$ cat src/rtl/dmem_arbiter_if.sv
// Request/response bus between the two data-memory requesters and dmem_arbiter.
// Port 0 is the load/store unit, port 1 the loader/debug master.
interface dmem_arbiter_if #(
  parameter int W = 8,
  parameter int A = 8
) ();
  logic [1:0]   ReqValid;
  logic [1:0]   ReqWrite;
  logic [A-1:0] ReqAddr0;
  logic [A-1:0] ReqAddr1;
  logic [W-1:0] ReqData0;
  logic [W-1:0] ReqData1;
  logic [1:0]   ReqReady;
  logic [1:0]   RspValid;
  logic [W-1:0] RspData0;
  logic [W-1:0] RspData1;

  modport master (
    output ReqValid, ReqWrite, ReqAddr0, ReqAddr1, ReqData0, ReqData1,
    input  ReqReady, RspValid, RspData0, RspData1
  );

  modport slave (
    input  ReqValid, ReqWrite, ReqAddr0, ReqAddr1, ReqData0, ReqData1,
    output ReqReady, RspValid, RspData0, RspData1
  );
endinterface

$ cat src/rtl/dmem_arbiter.sv
// Round-robin arbiter in front of a single-port data memory, with a
// sequencer that sweeps zeros through every address on ClearStart.
module dmem_arbiter #(
  parameter int W = 8,
  parameter int A = 8
) (
  input  logic          Clk,
  input  logic          ResetN,
  input  logic          ClearStart,
  output logic          ClearBusy,
  output logic          ClearDone,
  dmem_arbiter_if.slave bus,
  output logic          MemWriteEn,
  output logic [A-1:0]  MemAddr,
  output logic [W-1:0]  MemDataIn,
  input  logic [W-1:0]  MemDataOut
);
  typedef enum logic [0:0] {IDLE = 1'b0, CLEAR = 1'b1} state_t;

  localparam logic [A-1:0] CountMax = {A{1'b1}};
  localparam logic [A-1:0] CountOne = {{(A-1){1'b0}}, 1'b1};

  state_t       state_r;
  state_t       state_nxt_s;
  logic         last_grant_r;
  logic [A-1:0] clear_count_r;
  logic         clear_done_r;
  logic [1:0]   rsp_valid_r;
  logic [W-1:0] rsp_data0_r;
  logic [W-1:0] rsp_data1_r;
  logic [1:0]   grant_s;
  logic         clear_last_s;

  assign clear_last_s = (clear_count_r == CountMax);

  // Next-state selection for the idle/clear sequencer
  always_comb begin
    state_nxt_s = state_r;
    case (state_r)
      IDLE: begin
        if (ClearStart) state_nxt_s = CLEAR;
        else            state_nxt_s = IDLE;
      end
      CLEAR: begin
        if (clear_last_s) state_nxt_s = IDLE;
        else              state_nxt_s = CLEAR;
      end
      default: state_nxt_s = IDLE;
    endcase
  end

  // Grant selection; a pending clear blocks both ports, ties go to the port not served last
  always_comb begin
    grant_s = 2'b00;
    if ((state_r != IDLE) || ClearStart) begin
      grant_s = 2'b00;
    end else begin
      case (bus.ReqValid)
        2'b01:   grant_s = 2'b01;
        2'b10:   grant_s = 2'b10;
        2'b11:   grant_s = last_grant_r ? 2'b01 : 2'b10;
        default: grant_s = 2'b00;
      endcase
    end
  end

  // Memory port steering: clear sweep, granted requester, or quiet bus
  always_comb begin
    MemWriteEn = 1'b0;
    MemAddr    = {A{1'b0}};
    MemDataIn  = {W{1'b0}};
    if (state_r == CLEAR) begin
      MemWriteEn = 1'b1;
      MemAddr    = clear_count_r;
      MemDataIn  = {W{1'b0}};
    end else if (grant_s[0]) begin
      MemWriteEn = bus.ReqWrite[0];
      MemAddr    = bus.ReqAddr0;
      MemDataIn  = bus.ReqData0;
    end else if (grant_s[1]) begin
      MemWriteEn = bus.ReqWrite[1];
      MemAddr    = bus.ReqAddr1;
      MemDataIn  = bus.ReqData1;
    end else begin
      MemWriteEn = 1'b0;
    end
  end

  // Sequencer state, round-robin pointer and clear address counter
  always_ff @(posedge Clk or negedge ResetN) begin
    if (!ResetN) begin
      state_r       <= IDLE;
      last_grant_r  <= 1'b1;
      clear_count_r <= {A{1'b0}};
      clear_done_r  <= 1'b0;
    end else begin
      state_r      <= state_nxt_s;
      clear_done_r <= (state_r == CLEAR) && clear_last_s;
      if (grant_s != 2'b00) begin
        last_grant_r <= grant_s[1];
      end
      // Natural wrap leaves the counter at zero when the sweep ends
      if (state_r == CLEAR) begin
        clear_count_r <= clear_count_r + CountOne;
      end
    end
  end

  // Read responses: capture memory data on a read handshake, pulse valid for one cycle
  always_ff @(posedge Clk or negedge ResetN) begin
    if (!ResetN) begin
      rsp_valid_r <= 2'b00;
      rsp_data0_r <= {W{1'b0}};
      rsp_data1_r <= {W{1'b0}};
    end else begin
      rsp_valid_r <= grant_s & ~bus.ReqWrite;
      if (grant_s[0] && !bus.ReqWrite[0]) begin
        rsp_data0_r <= MemDataOut;
      end
      if (grant_s[1] && !bus.ReqWrite[1]) begin
        rsp_data1_r <= MemDataOut;
      end
    end
  end

  assign bus.ReqReady = grant_s;
  assign bus.RspValid = rsp_valid_r;
  assign bus.RspData0 = rsp_data0_r;
  assign bus.RspData1 = rsp_data1_r;
  assign ClearBusy    = (state_r == CLEAR);
  assign ClearDone    = clear_done_r;
endmodule

$ cat src/flat_wrapper.sv
// flat-port wrapper written by rule: the top's interface ports become plain ports
module dmem_arbiter_flat 
#(
  parameter int W = 8,
  parameter int A = 8
)
  (Clk, ResetN, ClearStart, ClearBusy, ClearDone, MemWriteEn, MemAddr, MemDataIn, MemDataOut, bus_ReqValid, bus_ReqWrite, bus_ReqAddr0, bus_ReqAddr1, bus_ReqData0, bus_ReqData1, bus_ReqReady, bus_RspValid, bus_RspData0, bus_RspData1);
  dmem_arbiter_if #(.W(W), .A(A)) bus_i ();
  input  logic Clk;
  input  logic ResetN;
  input  logic ClearStart;
  output logic ClearBusy;
  output logic ClearDone;
  output logic MemWriteEn;
  output logic [A-1:0] MemAddr;
  output logic [W-1:0] MemDataIn;
  input  logic [W-1:0] MemDataOut;
  input wire logic [$bits(bus_i.ReqValid)-1:0] bus_ReqValid;
  input wire logic [$bits(bus_i.ReqWrite)-1:0] bus_ReqWrite;
  input wire logic [$bits(bus_i.ReqAddr0)-1:0] bus_ReqAddr0;
  input wire logic [$bits(bus_i.ReqAddr1)-1:0] bus_ReqAddr1;
  input wire logic [$bits(bus_i.ReqData0)-1:0] bus_ReqData0;
  input wire logic [$bits(bus_i.ReqData1)-1:0] bus_ReqData1;
  output wire logic [$bits(bus_i.ReqReady)-1:0] bus_ReqReady;
  output wire logic [$bits(bus_i.RspValid)-1:0] bus_RspValid;
  output wire logic [$bits(bus_i.RspData0)-1:0] bus_RspData0;
  output wire logic [$bits(bus_i.RspData1)-1:0] bus_RspData1;
  assign bus_i.ReqValid = bus_ReqValid;
  assign bus_i.ReqWrite = bus_ReqWrite;
  assign bus_i.ReqAddr0 = bus_ReqAddr0;
  assign bus_i.ReqAddr1 = bus_ReqAddr1;
  assign bus_i.ReqData0 = bus_ReqData0;
  assign bus_i.ReqData1 = bus_ReqData1;
  assign bus_ReqReady = bus_i.ReqReady;
  assign bus_RspValid = bus_i.RspValid;
  assign bus_RspData0 = bus_i.RspData0;
  assign bus_RspData1 = bus_i.RspData1;
  dmem_arbiter #(.W(W), .A(A)) u_core (.Clk(Clk), .ResetN(ResetN), .ClearStart(ClearStart), .ClearBusy(ClearBusy), .ClearDone(ClearDone), .bus(bus_i), .MemWriteEn(MemWriteEn), .MemAddr(MemAddr), .MemDataIn(MemDataIn), .MemDataOut(MemDataOut));
endmodule
$ cat config.mk
export PLATFORM = ihp-sg13g2
export DESIGN_NAME = dmem_arbiter_flat
export DESIGN_NICKNAME = d
export VERILOG_FILES = /design/src/rtl/dmem_arbiter_if.sv /design/src/rtl/dmem_arbiter.sv /design/src/flat_wrapper.sv
export SDC_FILE = /design/constraint.sdc
export NUM_CORES = 1
export LEC_CHECK = 0
export BUFFER_PORTS_ARGS = -buffer_cell sg13g2_buf_1
export CAP_MARGIN = 20
export CORE_MARGIN = 25
export CORE_UTILIZATION = 47
export DETAILED_ROUTE_END_ITERATION = 10
export PLACE_DENSITY_LB_ADDON = 0.1
export SETUP_SLACK_MARGIN = 0.3
export SYNTH_ARGS = -nofsm -noshare
export SYNTH_HDL_FRONTEND = slang
export SYNTH_SLANG_ARGS = --single-unit
$ cat constraint.sdc
create_clock -name Clk -period 1.1 [get_ports Clk]
set_clock_uncertainty 0.05 [all_clocks]
set_input_delay 0.055 -clock Clk [delete_from_list [all_inputs] [get_ports Clk]]
set_output_delay 0.055 -clock Clk [all_outputs]
set_load 0.02 [all_outputs]
$ cat ihp-sg13g2_excerpts/config.mk
# Excerpt of ihp-sg13g2/config.mk
# A value set with ?= is a default, which the design's own settings replace.
export DONT_USE_CELLS += \
sg13g2_lgcp_1 \
sg13g2_sighold \
sg13g2_slgcp_1 \
sg13g2_dfrbp_2
export MIN_ROUTING_LAYER    ?= Metal2
export MAX_ROUTING_LAYER    ?= Metal5
$ cat ihp-sg13g2_excerpts/tech.lef
# Excerpt of ihp-sg13g2/lef/sg13g2_tech.lef
LAYER Metal2
  TYPE ROUTING ;
  DIRECTION VERTICAL ;
  PITCH 0.48 ;
  WIDTH 0.20 ;
END Metal2
LAYER Metal3
  TYPE ROUTING ;
  DIRECTION HORIZONTAL ;
  PITCH 0.42 ;
  WIDTH 0.20 ;
END Metal3
LAYER Metal4
  TYPE ROUTING ;
  DIRECTION VERTICAL ;
  PITCH 0.48 ;
  WIDTH 0.20 ;
END Metal4
LAYER Metal5
  TYPE ROUTING ;
  DIRECTION HORIZONTAL ;
  PITCH 0.42 ;
  WIDTH 0.20 ;
END Metal5
# Excerpt of ihp-sg13g2/lef/sg13g2_stdcell.lef
SITE CoreSite
  CLASS CORE ;
  SIZE 0.48 BY 3.78 ;
END CoreSite
$ cat ihp-sg13g2_excerpts/setRC.tcl
# Excerpt of ihp-sg13g2/setRC.tcl
# kohm/um and pF/um, for estimates until the routed wires are extracted.
set_layer_rc -layer Metal2 -resistance 2.53519E-03 -capacitance 1.69121E-04
set_layer_rc -layer Metal3 -resistance 1.54329E-03 -capacitance 1.82832E-04
set_layer_rc -layer Metal4 -resistance 6.31424E-04 -capacitance 1.66454E-04
set_layer_rc -layer Metal5 -resistance 6.84051E-04 -capacitance 8.57431E-05
set_wire_rc -signal -resistance 2.07259E-03 -capacitance 1.73072E-04
set_wire_rc -clock -resistance 2.48603E-03 -capacitance 1.44812E-04
$ cat ihp-sg13g2_excerpts/cells.lib
/* Excerpt of the cell library that the flow read, with its values unchanged. Cells: for some kinds
   of gate, the type with the most total area after synthesis of the first run. It also covers part
   of the worst setup path after synthesis of the first run. Delay tables are given for some arcs of
   that path. Further tables are examples, with their first few index points only. Other cells,
   attributes and tables are omitted. */
/* ihp-sg13g2/lib/sg13g2_stdcell_typ_1p20V_25C.lib */
library (sg13g2_stdcell_typ_1p20V_25C) {
  delay_model : table_lookup;
  capacitive_load_unit (1,pf);
  leakage_power_unit : "1pW";
  time_unit : "1ns";
  voltage_unit : "1V";
  input_threshold_pct_fall : 50;
  input_threshold_pct_rise : 50;
  nom_temperature : 25;
  nom_voltage : 1.2;
  output_threshold_pct_fall : 50;
  output_threshold_pct_rise : 50;
  slew_lower_threshold_pct_fall : 20;
  slew_lower_threshold_pct_rise : 20;
  slew_upper_threshold_pct_fall : 80;
  slew_upper_threshold_pct_rise : 80;
  operating_conditions (sg13g2_stdcell_typ_1p20V_25C) {
    process : 1;
    temperature : 25;
    voltage : 1.2;
  }
  lu_table_template (TIMING_DELAY_7x7ds1) {
    variable_1 : input_net_transition;
    variable_2 : total_output_net_capacitance;
  }
  power_lut_template (passive_POWER_7x1ds1) {
    variable_1 : input_transition_time;
  }
  cell (sg13g2_buf_4) {
    area : 14.5152;
    cell_leakage_power : 337.354;
    pin (X) {
      direction : "output";
      function : "A";
      timing () {
        related_pin : "A";
        timing_sense : positive_unate;
        timing_type : combinational;
        cell_rise (TIMING_DELAY_7x7ds1) {
          index_1 ("0.0186, 0.0966, 0.174, 0.3294, 0.6408, 1.263, 2.5074");
          index_2 ("0.001, 0.0936, 0.156, 0.2592, 0.432, 0.72, 1.2");
          values ( \
            "0.0708627, 0.146472, 0.190494, 0.262318, 0.382614, 0.582578, 0.915767", \
            "0.112562, 0.189354, 0.233147, 0.305124, 0.425221, 0.625319, 0.958699", \
            "0.142069, 0.221334, 0.264958, 0.336668, 0.456993, 0.657009, 0.989728", \
            "0.186016, 0.270647, 0.313167, 0.384914, 0.504516, 0.704125, 1.03711", \
            "0.250398, 0.343617, 0.387176, 0.458528, 0.576566, 0.774763, 1.10751", \
            "0.343592, 0.452729, 0.497676, 0.567669, 0.685707, 0.882699, 1.21466", \
            "0.476174, 0.609273, 0.659483, 0.731131, 0.84833, 1.04444, 1.3752" \
          );
        }
      }
    }
    pin (A) {
      direction : "input";
      capacitance : 0.00370215;
    }
  }
  cell (sg13g2_dfrbpq_1) {
    area : 48.9888;
    cell_leakage_power : 510.516;
    pin (Q) {
      direction : "output";
      function : "IQ";
      timing () {
        related_pin : "CLK";
        timing_sense : non_unate;
        timing_type : rising_edge;
        cell_rise (TIMING_DELAY_7x7ds1) {
          index_1 ("0.0186, 0.0966, 0.174, 0.3294, 0.6408, 1.263, 2.5074");
          index_2 ("0.001, 0.0234, 0.039, 0.0648, 0.108, 0.18, 0.3");
          values ( \
            "0.156312, 0.221556, 0.264872, 0.336742, 0.456284, 0.655461, 0.98727", \
            "0.193883, 0.259702, 0.303134, 0.374646, 0.494267, 0.693571, 1.02603", \
            "0.219552, 0.28525, 0.328671, 0.400172, 0.519756, 0.718981, 1.05283", \
            "0.258003, 0.323679, 0.367198, 0.438686, 0.558207, 0.75734, 1.0894", \
            "0.313349, 0.378983, 0.422406, 0.494019, 0.613563, 0.812697, 1.14462", \
            "0.389671, 0.455303, 0.498808, 0.570266, 0.689911, 0.889149, 1.22102", \
            "0.492522, 0.55849, 0.601935, 0.673454, 0.793027, 0.992345, 1.32417" \
          );
        }
      }
    }
    pin (CLK) {
      direction : "input";
      capacitance : 0.00276968;
      internal_power () {
        rise_power (passive_POWER_7x1ds1) {
          index_1 ("0.0186, 0.0966");
          values ( \
            "0.0110468, 0.0106605" \
          );
        }
      }
    }
    pin (D) {
      direction : "input";
      capacitance : 0.00141962;
    }
    pin (RESET_B) {
      direction : "input";
      capacitance : 0.00508666;
    }
    ff (IQ,IQN) {
      clear : "RESET_B'";
      clocked_on : "CLK";
      next_state : "D";
    }
  }
  cell (sg13g2_inv_1) {
    area : 5.4432;
    cell_leakage_power : 63.0032;
    pin (Y) {
      direction : "output";
      function : "!(A)";
    }
    pin (A) {
      direction : "input";
      capacitance : 0.00286745;
    }
  }
  cell (sg13g2_mux2_1) {
    area : 18.144;
    cell_leakage_power : 246.339;
    pin (X) {
      direction : "output";
      function : "(!S*A0)+(S*A1)";
    }
    pin (A0) {
      direction : "input";
      capacitance : 0.00278055;
    }
    pin (A1) {
      direction : "input";
      capacitance : 0.00288461;
    }
    pin (S) {
      direction : "input";
      capacitance : 0.00505031;
    }
  }
  cell (sg13g2_nand4_1) {
    area : 10.8864;
    cell_leakage_power : 91.5718;
    pin (Y) {
      direction : "output";
      function : "!(A*B*C*D)";
    }
    pin (A) {
      direction : "input";
      capacitance : 0.00287103;
    }
    pin (B) {
      direction : "input";
      capacitance : 0.00301034;
    }
    pin (C) {
      direction : "input";
      capacitance : 0.00302907;
    }
    pin (D) {
      direction : "input";
      capacitance : 0.00299934;
    }
  }
}
; ---- After elaboration in Yosys (flattened, before gate mapping)
; Index checks and enable logic that the tools add are counted.
[totals]
mem_bits_ro = 0
output_inout_bits = 39
ff_bits = 29
latchBits = 0
mem_bits_rw = 0
wordCells = 37
memories = 0
inputBits = 47
[classes]
n_mux = 15
n_reduce_logical = 7
bitwise_logic = 3
multipliers = 0
n_addsub = 1
eq_ne = 4
n_lt_le_gt_ge = 0
div = 0
n_shift = 0
[op_table]
columns = operator, count
row1 = $mux 8, 6
row2 = $add 8x1->8 const B, 1
row3 = $eq 8x8->1 const B, 1
row4 = $pmux 2 s3, 1
row5 = $mux 1, 5
row6 = $eq 2x2->1 const B, 2
row7 = $mux 2, 2
row8 = $logic_and 1x1->1, 3
row9 = $and 2x2->2, 1
row10 = $eq 2x1->1 const B, 1
row11 = $logic_not 1->1, 2
row12 = $not 2->2, 1
row13 = $pmux 1 s2, 1
row14 = $reduce_bool 2->1, 1
row15 = $logic_or 1x1->1, 1
row16 = $not 1->1, 1

; ---- Longest topological paths before layout
; Gate-level depths: netlist of the first run.
[logic_depth]
depth_word = 6
depth_mapped = 6
mapped_depth_nobuf = 4

; ---- Least setup slack after synthesis of the first run
; No wires, ideal clock.
[synth_path]
kind = register to register
startpoint = register u_core.state_r (netlist: u_core.ClearBusy)
endpoint = register u_core.clear_count_r[7]
setup_time_ps = 123
synth_period_minus_slack_ps = 929
stages_incl_launch_ff = 5
n_path_buf = 1
path_slack_ps = 171
t_required_ps = 927
arrival_ps = 756
path_cell_list = dfrbpq_1 and4_1 buf_4 and4_1 xor2_1
[synth_rtl]
columns = element, line
row1 = start: declaration, dmem_arbiter.sv:23  ; state_t state_r;
row2 = start signal: assignment, dmem_arbiter.sv:97  ; state_r <= state_nxt_s;
row3 = end signal: assignment, dmem_arbiter.sv:94  ; clear_count_r <= {A{1'b0}};
row4 = end signal: assignment, dmem_arbiter.sv:104  ; clear_count_r <= clear_count_r + CountOne;
row5 = end: declaration, dmem_arbiter.sv:26  ; logic [A-1:0] clear_count_r;

; ---- Final worst setup path of the first run
[layout_path]
startpoint = register u_core.state_r (netlist: u_core.ClearBusy)
endpoint = output port MemAddr[0]
[layout_via]
elab_chain_len = 5
[layout_rtl]
columns = element, line
row1 = $logic_or 1x1->1, dmem_arbiter.sv:55  ; if ((state_r != IDLE) || ClearStart) begin
row2 = $mux 2, dmem_arbiter.sv:55
row3 = $mux 8, dmem_arbiter.sv:80  ; end else if (grant_s[1]) begin
row4 = $mux 8, dmem_arbiter.sv:76  ; end else if (grant_s[0]) begin
row5 = $mux 8 *, dmem_arbiter.sv:72  ; if (state_r == CLEAR) begin
row6 = end: declaration, flat_wrapper.sv:15  ; output logic [A-1:0] MemAddr;
; Mark *: on every way between the ends. The rest lies on a longest branch, timed or not.

; ---- Use of the excerpt's cells after synthesis of the first run
[synth_cells_by_type]
columns = cell, count, area_um2
row1 = dfrbpq_1, 29, 1420.7
row2 = nand4_1, 28, 304.8
row3 = mux2_1, 16, 290.3
row4 = buf_4, 6, 87.1
row5 = inv_1, 14, 76.2
row6 = other types (17), 57, 589.7
row7 = total, 150, 2768.8

; ---- Cell delays on the worst setup path before layout of the first run
; No wires, ideal clock.
[synth_launch]
kind = register to register
launch_clock_arrival_ns = 0.0000
[synth_arcs]
columns = cell, pins, edge_in_out, in_slew_ns, fanout, load_cap_pF, arc_delay_ns
row1 = dfrbpq_1, CLK to Q, rise to rise, 0.0000, 5, 0.0333, 0.2400
row2 = and4_1, A to X, rise to rise, 0.1429, 1, 0.0039, 0.1693
row3 = buf_4, A to X, rise to rise, 0.0442, 6, 0.0196, 0.0998
row4 = and4_1, C to X, rise to rise, 0.0377, 1, 0.0052, 0.1583
row5 = xor2_1, B to X, rise to rise, 0.0477, 1, 0.0014, 0.0889
[synth_path_end]
arrival_ns = 0.7564
t_required_ns = 0.9269
path_slack_ns = 0.1706

==> results of run 1 <==
-- flip-flops by register name, indices dropped and copies added, names as in the netlist --
name,count
u_core.last_grant_r,1
u_core.bus.RspData0,8
u_core.bus.RspValid,2
u_core.bus.RspData1,8
u_core.ClearBusy,1
u_core.clear_count_r,8
u_core.ClearDone,1
-- worst max-delay path by stage --
| stage | slack [ps] | end | startpoint | depth (start not counted) |
|---|---|---|---|---|
| 2_1_floorplan | 240 | MemDataIn[0] | u_core.last_grant_r | 5 |
| 3_3_place_gp | 50 | u_core.bus.RspData1[1] | u_core.last_grant_r | 4 |
| 3_5_place_dp | 20 | MemAddr[6] | u_core.ClearBusy | 6 |
| 4_1_cts | -40 | MemDataIn[4] | u_core.ClearBusy | 6 |
| 5_1_grt | -230 | MemAddr[0] | u_core.ClearBusy | 7 |
| 6_report | -130 | MemAddr[0] | u_core.ClearBusy | 7 |
-- cells in the mapped netlist, drive strengths merged --
library cell | instances | area (µm²)
dfrbpq | 29 | 1420
nand4 | 28 | 305
mux2 | 16 | 290
inv | 14 | 76.2
buf | 13 | 172
nand3 | 12 | 109
nand2 | 10 | 76.2
o21ai | 8 | 72.6
xnor2 | 5 | 72.6
and4 | 3 | 43.5
nor2 | 3 | 25.4
xor2 | 3 | 43.5
and2 | 2 | 18.1
a21oi | 1 | 9.07
and3 | 1 | 12.7
nand2b | 1 | 9.07
nand3b | 1 | 12.7
-- routing by layer --
layer | vias up | track usage, % | share of wire, %
Metal1 | 830 | - | -
Metal3 | 68 | 8.64 | 33
Metal5 | - | 0 | 0
Metal4 | 0 | 0.146 | 4.7
Metal2 | 752 | 20.0 | 62
-- cells by family (layout without fill, tap and decap cells) --
logic type | Yosys count | count (layout) | share of synthesized area, %
muxes | 16 | 16 | 10.5
buffers and inverters | 27 | 164 | 8.98
xor gates and xnor gates | 8 | 8 | 4.19
and+or+nand+nor | 61 | 61 | 22.1
DFF | 29 | 29 | 51.3
AOI/OAI and AO/OA | 9 | 9 | 2.95
-- final cells by class --
type                            count  area share (%)
Multi-Input combinational cell     94            26.9
Sequential cell                    29            34.1
Clock inverter                      3           0.391
Timing Repair Buffer              134            32.7
Clock buffer                       13            3.83
Inverter                           14            2.13
-- power by group through the flow --
stage                     sequential, µW  combinational (µW)  clock, µW
after floorplan                     1740                 310          0
final                               1740                 576        598
after global routing                1750                 626        657
after detailed placement            1750                 495          0
after CTS                           1730                 557        610
after global placement              1740                 477          0
-- stage by stage --
step	hold slack [ps]	cells	total power, µW	setup TNS, ps	utilization, %
3_3_place_gp	206	244	2220	0	62.3
5_1_grt	75.8	287	3030	-2580	76.6
2_1_floorplan	102	150	2050	0	-
6_report	82.9	287	2910	-1140	76.6
3_5_place_dp	210	244	2240	0	62.3
4_1_cts	1.09	277	2900	-174	73.5
-- timing repair --
action	in CTS	in global routing
cloned	0	0
hold buffers	7	1
resized for setup	55	14
hold endpoints to repair	12	2
setup endpoints to repair	49	47
pin swaps	20	7
setup buffers	10	9
==> metrics.md, run 1 <==
| Metric | Value |
|---|---|
| # H-tree levels | 3 |
| Crit path DAT | 1120 ps |
| DR iter-0 viols | 130 |
| TritonCTS sink count | 29 |
| Int Power | 2250 µW |
| Post-Syn Area per Cell | 18.5 µm² |
| Final count of hold timing violations | 0 |
| Most frequent cells in the layout | buf_1 (88), nand4_1 (28), buf_2 (28) |
| Place WS | 23.4 ps |
| Slew Limit Fails | 0 |
| Final HPWL DP | 6210 µm |
| Multi-input gate area | 1120 µm² |
| Worst R2R End | u_core.bus.RspData1[1] |
| Avg WL per Cell | 29.5 µm |
| Syn. warnings | 1 |
| Vias in the first global route | 1,592 |
| Antenna violations before repair | 0 |
| Ports | 86 |
| Die area | 16,100 µm² |
| Via count | 1,650 |
| WP buf/inv | 4 |
| Starting density of the core | 50.8% |
| CTS tree | done |
| Post-Layout Inst Area | 4170 µm² |
| Hold WC Path Type | input port to asynchronous set/reset pin |
| Worst setup EP type | primary output |
| Switch share | 22.9% |
| Total wire length | 8460 µm |
| Crit-path leading delay family | buffers and inverters |
| Synth Net Count | 197 |
| Slew margin rel. | 91.1% |
| TritonCTS buffer count | 9 |
| Clock-pin slew on the worst setup and hold paths | 40 ps |
| Failing checks | setup timing |
| Drt pass-1 iters | 4 |
| Largest net degree at the start of global routing | 9 |
| Port Buffers | 85 |
| CP max FO | 5 |
| Seq cells post-synth | 29 |
| CP Cell Sequence | nor2_2, buf_2, buf_8, buf_8, nand4_1, nand3_1, buf_2 |
| P per Cell Area | 698 nW/µm² |
| Die height | 127 µm |
| Commonest non-fill, non-tap cell in the layout | buf_1 |
| Leak | 0.115 µW |
| Peak supply drop | 10.3 mV |
| Final GP Congestion | 0.559 |
| Number of nets in the layout | 329 |
| Sw power | 667 µW |
| Clk pwr share | 20.5% |
| Post-layout min period | 1230 ps |
| RSZ-0062 raised after global routing | yes |
| Worst r2r path cells | 6 |
| Seq/Total Area, Yosys | 51.3% |
| DRC Markers | 0 |
| Post-route ant nets | 0 |
| Final Cycle Share | 111% |
| # rows | 19 |
| # setup viols final | 17 |
| Register area | 1420 µm² |
| Crit path max-delay cell type | dfrbpq_2 |
| FF-to-FF Start | u_core.ClearBusy |
| Vias per inst | 5.75 |
| Fmax | 0.816 GHz |
| R2r setup slk | 30 ps |
| Max-fanout violation count | 0 |
| Worst setup SP type | flip-flop |
| Max cap viols | 0 |
| Worst EP required | 1000 ps |
| Comb pwr share | 19.8% |
| Dpl cell area | 3390 µm² |
| Fillers | 227 |
| First-pass GRT wire length | 11,700 µm |
| Core ar. | 5450 µm² |
| Post-Synthesis Cells | 150 |
| Cell variety after synth | 22 |
| Final worst setup slack | -126 ps |
| Global route overflow | 0 |
| Crit Path Class | flip-flop to primary output |
| WL Metal3 | 2810 µm |
| Wl on Metal2 | 5250 µm |
| Share of cells above drive strength 1 | 22.3% |
| Worst-Margin Slew | 224 ps |
| Longest Clk Path Bufs | 2 |
| Total track usage | 6.85% |
| P&R area growth vs syn | 50.7% |
| Status | complete, but fails checks |
| Root buf cell | buf_4 |
| Sequential share of power | 59.7% |
| Die Width | 127 µm |
| ANT cells | 0 |
| Latest clock arrival within the worst-skew pair | 210 ps |
| Metal4 WL post-DR | 394 µm |
| Crit path largest cell delay | 190 ps |
| Post-Syn Area | 2770 µm² |
| # Taps | 0 |
No activity file was read; power rests on OpenSTA's default activity.
==> inputs of run 2 (changes only) <==
- BUFFER_PORTS_ARGS: -buffer_cell sg13g2_buf_1 -> default
- CAP_MARGIN: 20 -> default
- CORE_UTILIZATION: 47 -> 50
- CTS_CLUSTER_DIAMETER: default -> 60
- DONT_BUFFER_PORTS: default -> 1
==> metrics.md, run 2 (synthesized netlist as in run 1, its figures left out) <==
| Metric | Value |
|---|---|
| Max cap viols | 0 (unchanged) |
| Worst setup SP type | flip-flop (unchanged) |
| Crit Path Class | flip-flop to primary output (unchanged) |
| Number of nets in the layout | 256 (was 329) |
| Final worst setup slack | -6.65 ps (was -126 ps) |
| Most frequent cells in the layout | nand4_1 (28), buf_2 (24), dfrbpq_1 (24) (was buf_1 (88), nand4_1 (28), buf_2 (28)) |
| ANT cells | 0 (unchanged) |
| Status | complete, but fails checks (unchanged) |
| WL Metal3 | 2780 µm (was 2810 µm) |
| Commonest non-fill, non-tap cell in the layout | nand4_1 (was buf_1) |
| Total power draw | 2880 µW (was 2910 µW) |
| Die height | 124 µm (was 127 µm) |
| Fin Hold WS | 36.3 ps (was 82.9 ps) |
| DRC Markers | 0 (unchanged) |
| Vias in the first global route | 1,317 (was 1,592) |
| TritonCTS buffer count | 9 (unchanged) |
| Place WS | 49.4 ps (was 23.4 ps) |
| Crit path DAT | 1000 ps (was 1120 ps) |
| Wl on Metal2 | 4180 µm (was 5250 µm) |
| # rows | 19 (unchanged) |
| RSZ-0062 raised after global routing | yes (unchanged) |
| P&R area growth vs syn | 31.8% (was 50.7%) |
| Drt pass-1 iters | 4 (unchanged) |
| Final count of hold timing violations | 0 (unchanged) |
| Total track usage | 6.39% (was 6.85%) |
| Final GP Congestion | 0.586 (was 0.559) |
| Post-route ant nets | 0 (unchanged) |
| Failing checks | fanout limit, setup timing (was setup timing) |
| Metal4 WL post-DR | 178 µm (was 394 µm) |
| Fin cells | 214 (was 287) |
| Worst r2r path cells | 7 (was 6) |
| Max-fanout violation count | 1 (was 0) |
| Crit path launch | u_core.ClearBusy (unchanged) |
| Latest clock arrival within the worst-skew pair | 220 ps (was 210 ps) |
| Fmax | 0.904 GHz (was 0.816 GHz) |
| Via count | 1,335 (was 1,650) |
| Setup_tns | -16.1 ps (was -1140 ps) |
| Port Buffers | 0 (was 85) |
| Ports | 86 (unchanged) |
| Avg WL per Cell | 33.4 µm (was 29.5 µm) |
| Final Cycle Share | 101% (was 111%) |
| Total wire length | 7140 µm (was 8460 µm) |
| Vias per inst | 6.24 (was 5.75) |
| Max Used Layer | Metal4 (unchanged) |
| Hold_sp | ClearStart |
| CP max FO | 8 (was 5) |
| Worst setup EP type | primary output (unchanged) |
| Share of cells above drive strength 1 | 29.0% (was 22.3%) |
| Antenna violations before repair | 0 (unchanged) |
| # setup viols final | 5 (was 17) |
| # H-tree levels | 3 (unchanged) |
| Root buf cell | buf_4 (unchanged) |
| Crit path max-delay cell type | dfrbpq_2 (unchanged) |
| P per Cell Area | 788 nW/µm² (was 698 nW/µm²) |
| Worst-Margin Slew | 783 ps (was 224 ps) |
| Slew margin rel. | 68.8% (was 91.1%) |
| DR iter-0 viols | 91 (was 130) |
| Clock-pin slew on the worst setup and hold paths | 40 ps (about the same) |
| Post-layout min period | 1110 ps (was 1230 ps) |
| Die Width | 124 µm (was 127 µm) |
| Hold depth | 3 |
| TritonCTS sink count | 29 (unchanged) |
| Fillers | 231 (was 227) |
| CTS tree | done (unchanged) |
| Hold WC Path Type | input port to flip-flop (was input port to asynchronous set/reset pin) |
| Starting density of the core | 52.2% (was 50.8%) |
| Slew Limit Fails | 0 (unchanged) |
| Leak | 0.139 µW (was 0.115 µW) |
| First-pass GRT wire length | 10,500 µm (was 11,700 µm) |
| Placed cell count | 168 (was 244) |
| # Taps | 0 (unchanged) |
| Core ar. | 5310 µm² (was 5450 µm²) |
| Peak supply drop | 12.9 mV (was 10.3 mV) |
| CP Cell Sequence | nor2_2, nand3_1, buf_4, o21ai_1, buf_2 (was nor2_2, buf_2, buf_8, buf_8, nand4_1, nand3_1, buf_2) |
| Crit path largest cell delay | 190 ps (about the same) |
| Largest net degree at the start of global routing | 30 (was 9) |
| Die area | 15,500 µm² (was 16,100 µm²) |
| FF-to-FF Start | u_core.ClearBusy (unchanged) |
| Global route overflow | 0 (unchanged) |
| Final HPWL DP | 5640 µm (was 6210 µm) |
| Longest Clk Path Bufs | 2 (unchanged) |
| Worst EP required | 1000 ps (about the same) |
[run 2: changes by cell type in the layout (fill, tap and decap cells not counted), sizes merged]
cell         change
buf             -75
dlygate4sd3      +2
[run 2: final cells by class]
cell class                 instances  area [µm²]  share of cell area [%]
clock buffer                      13         160                    4.38
clock inverter                     3        16.3                   0.448
inverter                          14        88.9                    2.44
multi-input combinational         94        1120                    30.6
sequential                        29        1430                    39.2
timing repair buffer              61         836                    22.9
[run 2: final timing paths]
kind	endpoint	slack (ps)
max in group asynchronous	u_core.bus.RspData0[6]	0
worst max-delay path	MemDataIn[5]	-7
worst min-delay path	u_core.ClearBusy	40
worst min register to register	u_core.clear_count_r[1]	250
worst max register to register	u_core.bus.RspData0[1]	60
min in group asynchronous	u_core.last_grant_r	960
[run 2: stage by stage]
step | utilization (%) | instance area (µm²)
2_1_floorplan | - | 2820
3_3_place_gp | 54.5 | 2890
3_5_place_dp | 54.5 | 2890
4_1_cts | 65.2 | 3460
5_1_grt | 68.7 | 3650
6_report | 68.7 | 3650
[run 2: report_power, final]
| part | switching (µW) | internal, µW | total [µW] |
|---|---|---|---|
| Combinational | 239 | 245 | 484 |
| Clock | 273 | 347 | 620 |
| Sequential | 127 | 1650 | 1770 |
| Total | 638 | 2240 | 2880 |
[run 2: timing repair]
item / in CTS / in global routing
endpoints found under the setup margin: 46 / 48
gates cloned: 0 / 0
setup buffers: 11 / 9
resized for setup: 29 / 17
pin swaps: 37 / 6
endpoints found under the hold margin: 46 / 29
hold buffers: 9 / 1
[run 2: critical path: cells and delay by family (launching register included)]
family	cells	cell delay (ps)
AO/OA/AOI/OAI	1	110
buffers and inverters	2	250
AND/OR/NAND/NOR	2	230
flip-flops	1	190
[run 2: layer usage]
metal | vias up | track usage [%]
Metal5 | - | 0
Metal4 | 0 | 0
Metal3 | 32 | 8.99
Metal2 | 622 | 17.6
Metal1 | 681 | -
==> inputs of run 3 (changes only) <==
- PLACE_DENSITY: default -> 0.68
- PLACE_DENSITY_LB_ADDON: 0.1 -> default
==> metrics.md, run 3 (synthesized netlist as in run 1, its figures left out) <==
| Metric | Value |
|---|---|
| Drt pass-1 iters | 4 (unchanged) |
| Share of cells above drive strength 1 | 25.1% (was 29.0%) |
| Comb pwr share | 14.4% (was 16.8%) |
| CTS tree | done (unchanged) |
| Largest net degree at the start of global routing | 30 (unchanged) |
| # Taps | 0 (unchanged) |
| Final Cycle Share | 107% (was 101%) |
| P per Cell Area | 770 nW/µm² (was 788 nW/µm²) |
| Final worst setup slack | -73.3 ps (was -6.65 ps) |
| Avg WL per Cell | 35.5 µm (was 33.4 µm) |
| ANT cells | 0 (unchanged) |
| Final count of hold timing violations | 0 (unchanged) |
| Leak | 0.140 µW (was 0.139 µW) |
| Post-Route Utilization | 67.9% (was 68.7%) |
| Vias in the first global route | 1,291 (was 1,317) |
| Sw power | 617 µW (was 638 µW) |
| DR iter-0 viols | 91 (unchanged) |
| Slew margin rel. | 70.1% (was 68.8%) |
| Total track usage | 6.41% (was 6.39%) |
| P&R area growth vs syn | 30.1% (was 31.8%) |
| Sequential share of power | 63.5% (was 61.6%) |
| Via count | 1,366 (was 1,335) |
| Worst setup SP type | flip-flop (unchanged) |
| Worst EP required | 1000 ps (about the same) |
| Commonest non-fill, non-tap cell in the layout | nand4_1 (unchanged) |
| Hold WC Path Type | input port to flip-flop (unchanged) |
| Final GP Congestion | 0.616 (was 0.586) |
| Starting density of the core | 52.2% (unchanged) |
| Die height | 124 µm (unchanged) |
| Worst-Margin Slew | 751 ps (was 783 ps) |
| DRC Markers | 0 (unchanged) |
| # setup viols final | 19 (was 5) |
| Int Power | 2160 µW (was 2240 µW) |
| Number of nets in the layout | 253 (was 256) |
| Slew Limit Fails | 0 (unchanged) |
| Setup_tns | -558 ps (was -16.1 ps) |
| Final HPWL DP | 5510 µm (was 5640 µm) |
| TritonCTS buffer count | 9 (unchanged) |
| Longest Clk Path Bufs | 2 (unchanged) |
| Switch share | 22.2% (about the same) |
| Most frequent cells in the layout | nand4_1 (28), dfrbpq_1 (27), buf_1 (20) (was nand4_1 (28), buf_2 (24), dfrbpq_1 (24)) |
| Core ar. | 5310 µm² (unchanged) |
| Crit Path Class | flip-flop to primary output (unchanged) |
| # rows | 19 (unchanged) |
| Placed cell count | 164 (was 168) |
| RSZ-0062 raised after global routing | yes (unchanged) |
| Max cap viols | 0 (unchanged) |
| Crit path DAT | 1070 ps (was 1000 ps) |
| Status | complete, but fails checks (unchanged) |
| Fmax | 0.852 GHz (was 0.904 GHz) |
| TritonCTS sink count | 29 (unchanged) |
| First-pass GRT wire length | 10,400 µm (was 10,500 µm) |
| Die Width | 124 µm (unchanged) |
| Clk pwr share | 22.1% (was 21.6%) |
| Fin cells | 211 (was 214) |
| CP max FO | 8 (unchanged) |
| Vias per inst | 6.47 (was 6.24) |
| # H-tree levels | 3 (unchanged) |
| Worst setup EP type | primary output (unchanged) |
| Total wire length | 7490 µm (was 7140 µm) |
| Clock-pin slew on the worst setup and hold paths | 40 ps (about the same) |
| Port Buffers | 0 (unchanged) |
| Peak supply drop | 8.57 mV (was 12.9 mV) |
| Post-layout min period | 1170 ps (was 1110 ps) |
| Ports | 86 (unchanged) |
| Die area | 15,500 µm² (unchanged) |
| Global route overflow | 0 (unchanged) |
| Failing checks | fanout limit, setup timing (unchanged) |
| Antenna violations before repair | 0 (unchanged) |
| Latest clock arrival within the worst-skew pair | 220 ps (about the same) |
| Post-route ant nets | 0 (unchanged) |
| Max-fanout violation count | 1 (unchanged) |
| Root buf cell | buf_4 (unchanged) |
run 3: worst paths after layout:
kind | from | end | slack [ps] | depth (start not counted)
worst min register to register | u_core.clear_count_r[7] | u_core.clear_count_r[7] | 240 | 1
worst min-delay path | bus_ReqValid[1] | u_core.bus.RspValid[1] | 30 | 3
min in group asynchronous | ResetN | u_core.ClearBusy | 940 | 1
worst max register to register | u_core.ClearBusy | u_core.bus.RspData0[2] | -20 | 7
worst max-delay path | u_core.ClearBusy | MemAddr[6] | -70 | 6
max in group asynchronous | ResetN | u_core.bus.RspData0[5] | 30 | 1
run 3: repair_timing:
action,4_1_cts,5_1_grt
hold buffers,9,1
endpoints found under the hold margin,46,29
pin swaps,31,8
setup endpoints to repair,45,46
resized for setup,33,18
setup buffers,10,11
run 3: cell type report:
type,count,area (µm²)
clock buffers,13,160
clock inverters,3,16.3
fillers,230,1710
inverters,14,81.6
multi-input cells,94,1110
flip-flops and latches,29,1420
repair buffers,58,807
run 3: per-stage QoR:
stage	total power [µW]	hold WS, ps	cell area (µm²)	worst slack [ps]
global placement	2090	123	2810	104
CTS	2750	-105	3360	-31.5
detailed placement	2110	120	2810	71.5
global route	2900	39.1	3600	-135
finish	2780	28.5	3600	-73.3
floorplan	2050	102	2820	237
run 3: routing by layer:
metal	global-route usage, %	wire (µm)
Metal4	0.119	349
Metal5	0	0
Metal2	16.0	3810
Metal3	10.2	3330
run 3: power groups by stage:
stage                     Clock, µW  Combinational, µW  Sequential (µW)
after floorplan                   0                310             1740
after global placement            0                324             1770
after global routing            679                439             1780
after detailed placement          0                335             1770
final                           613                401             1760
after CTS                       621                373             1760
run 3: critical path, cell delays in order, from the launching register on:
cell	delay, ps
dfrbpq_2	190
nor2_2	110
buf_2	130
buf_8	80
buf_16	70
nand4_1	110
nand3_1	160
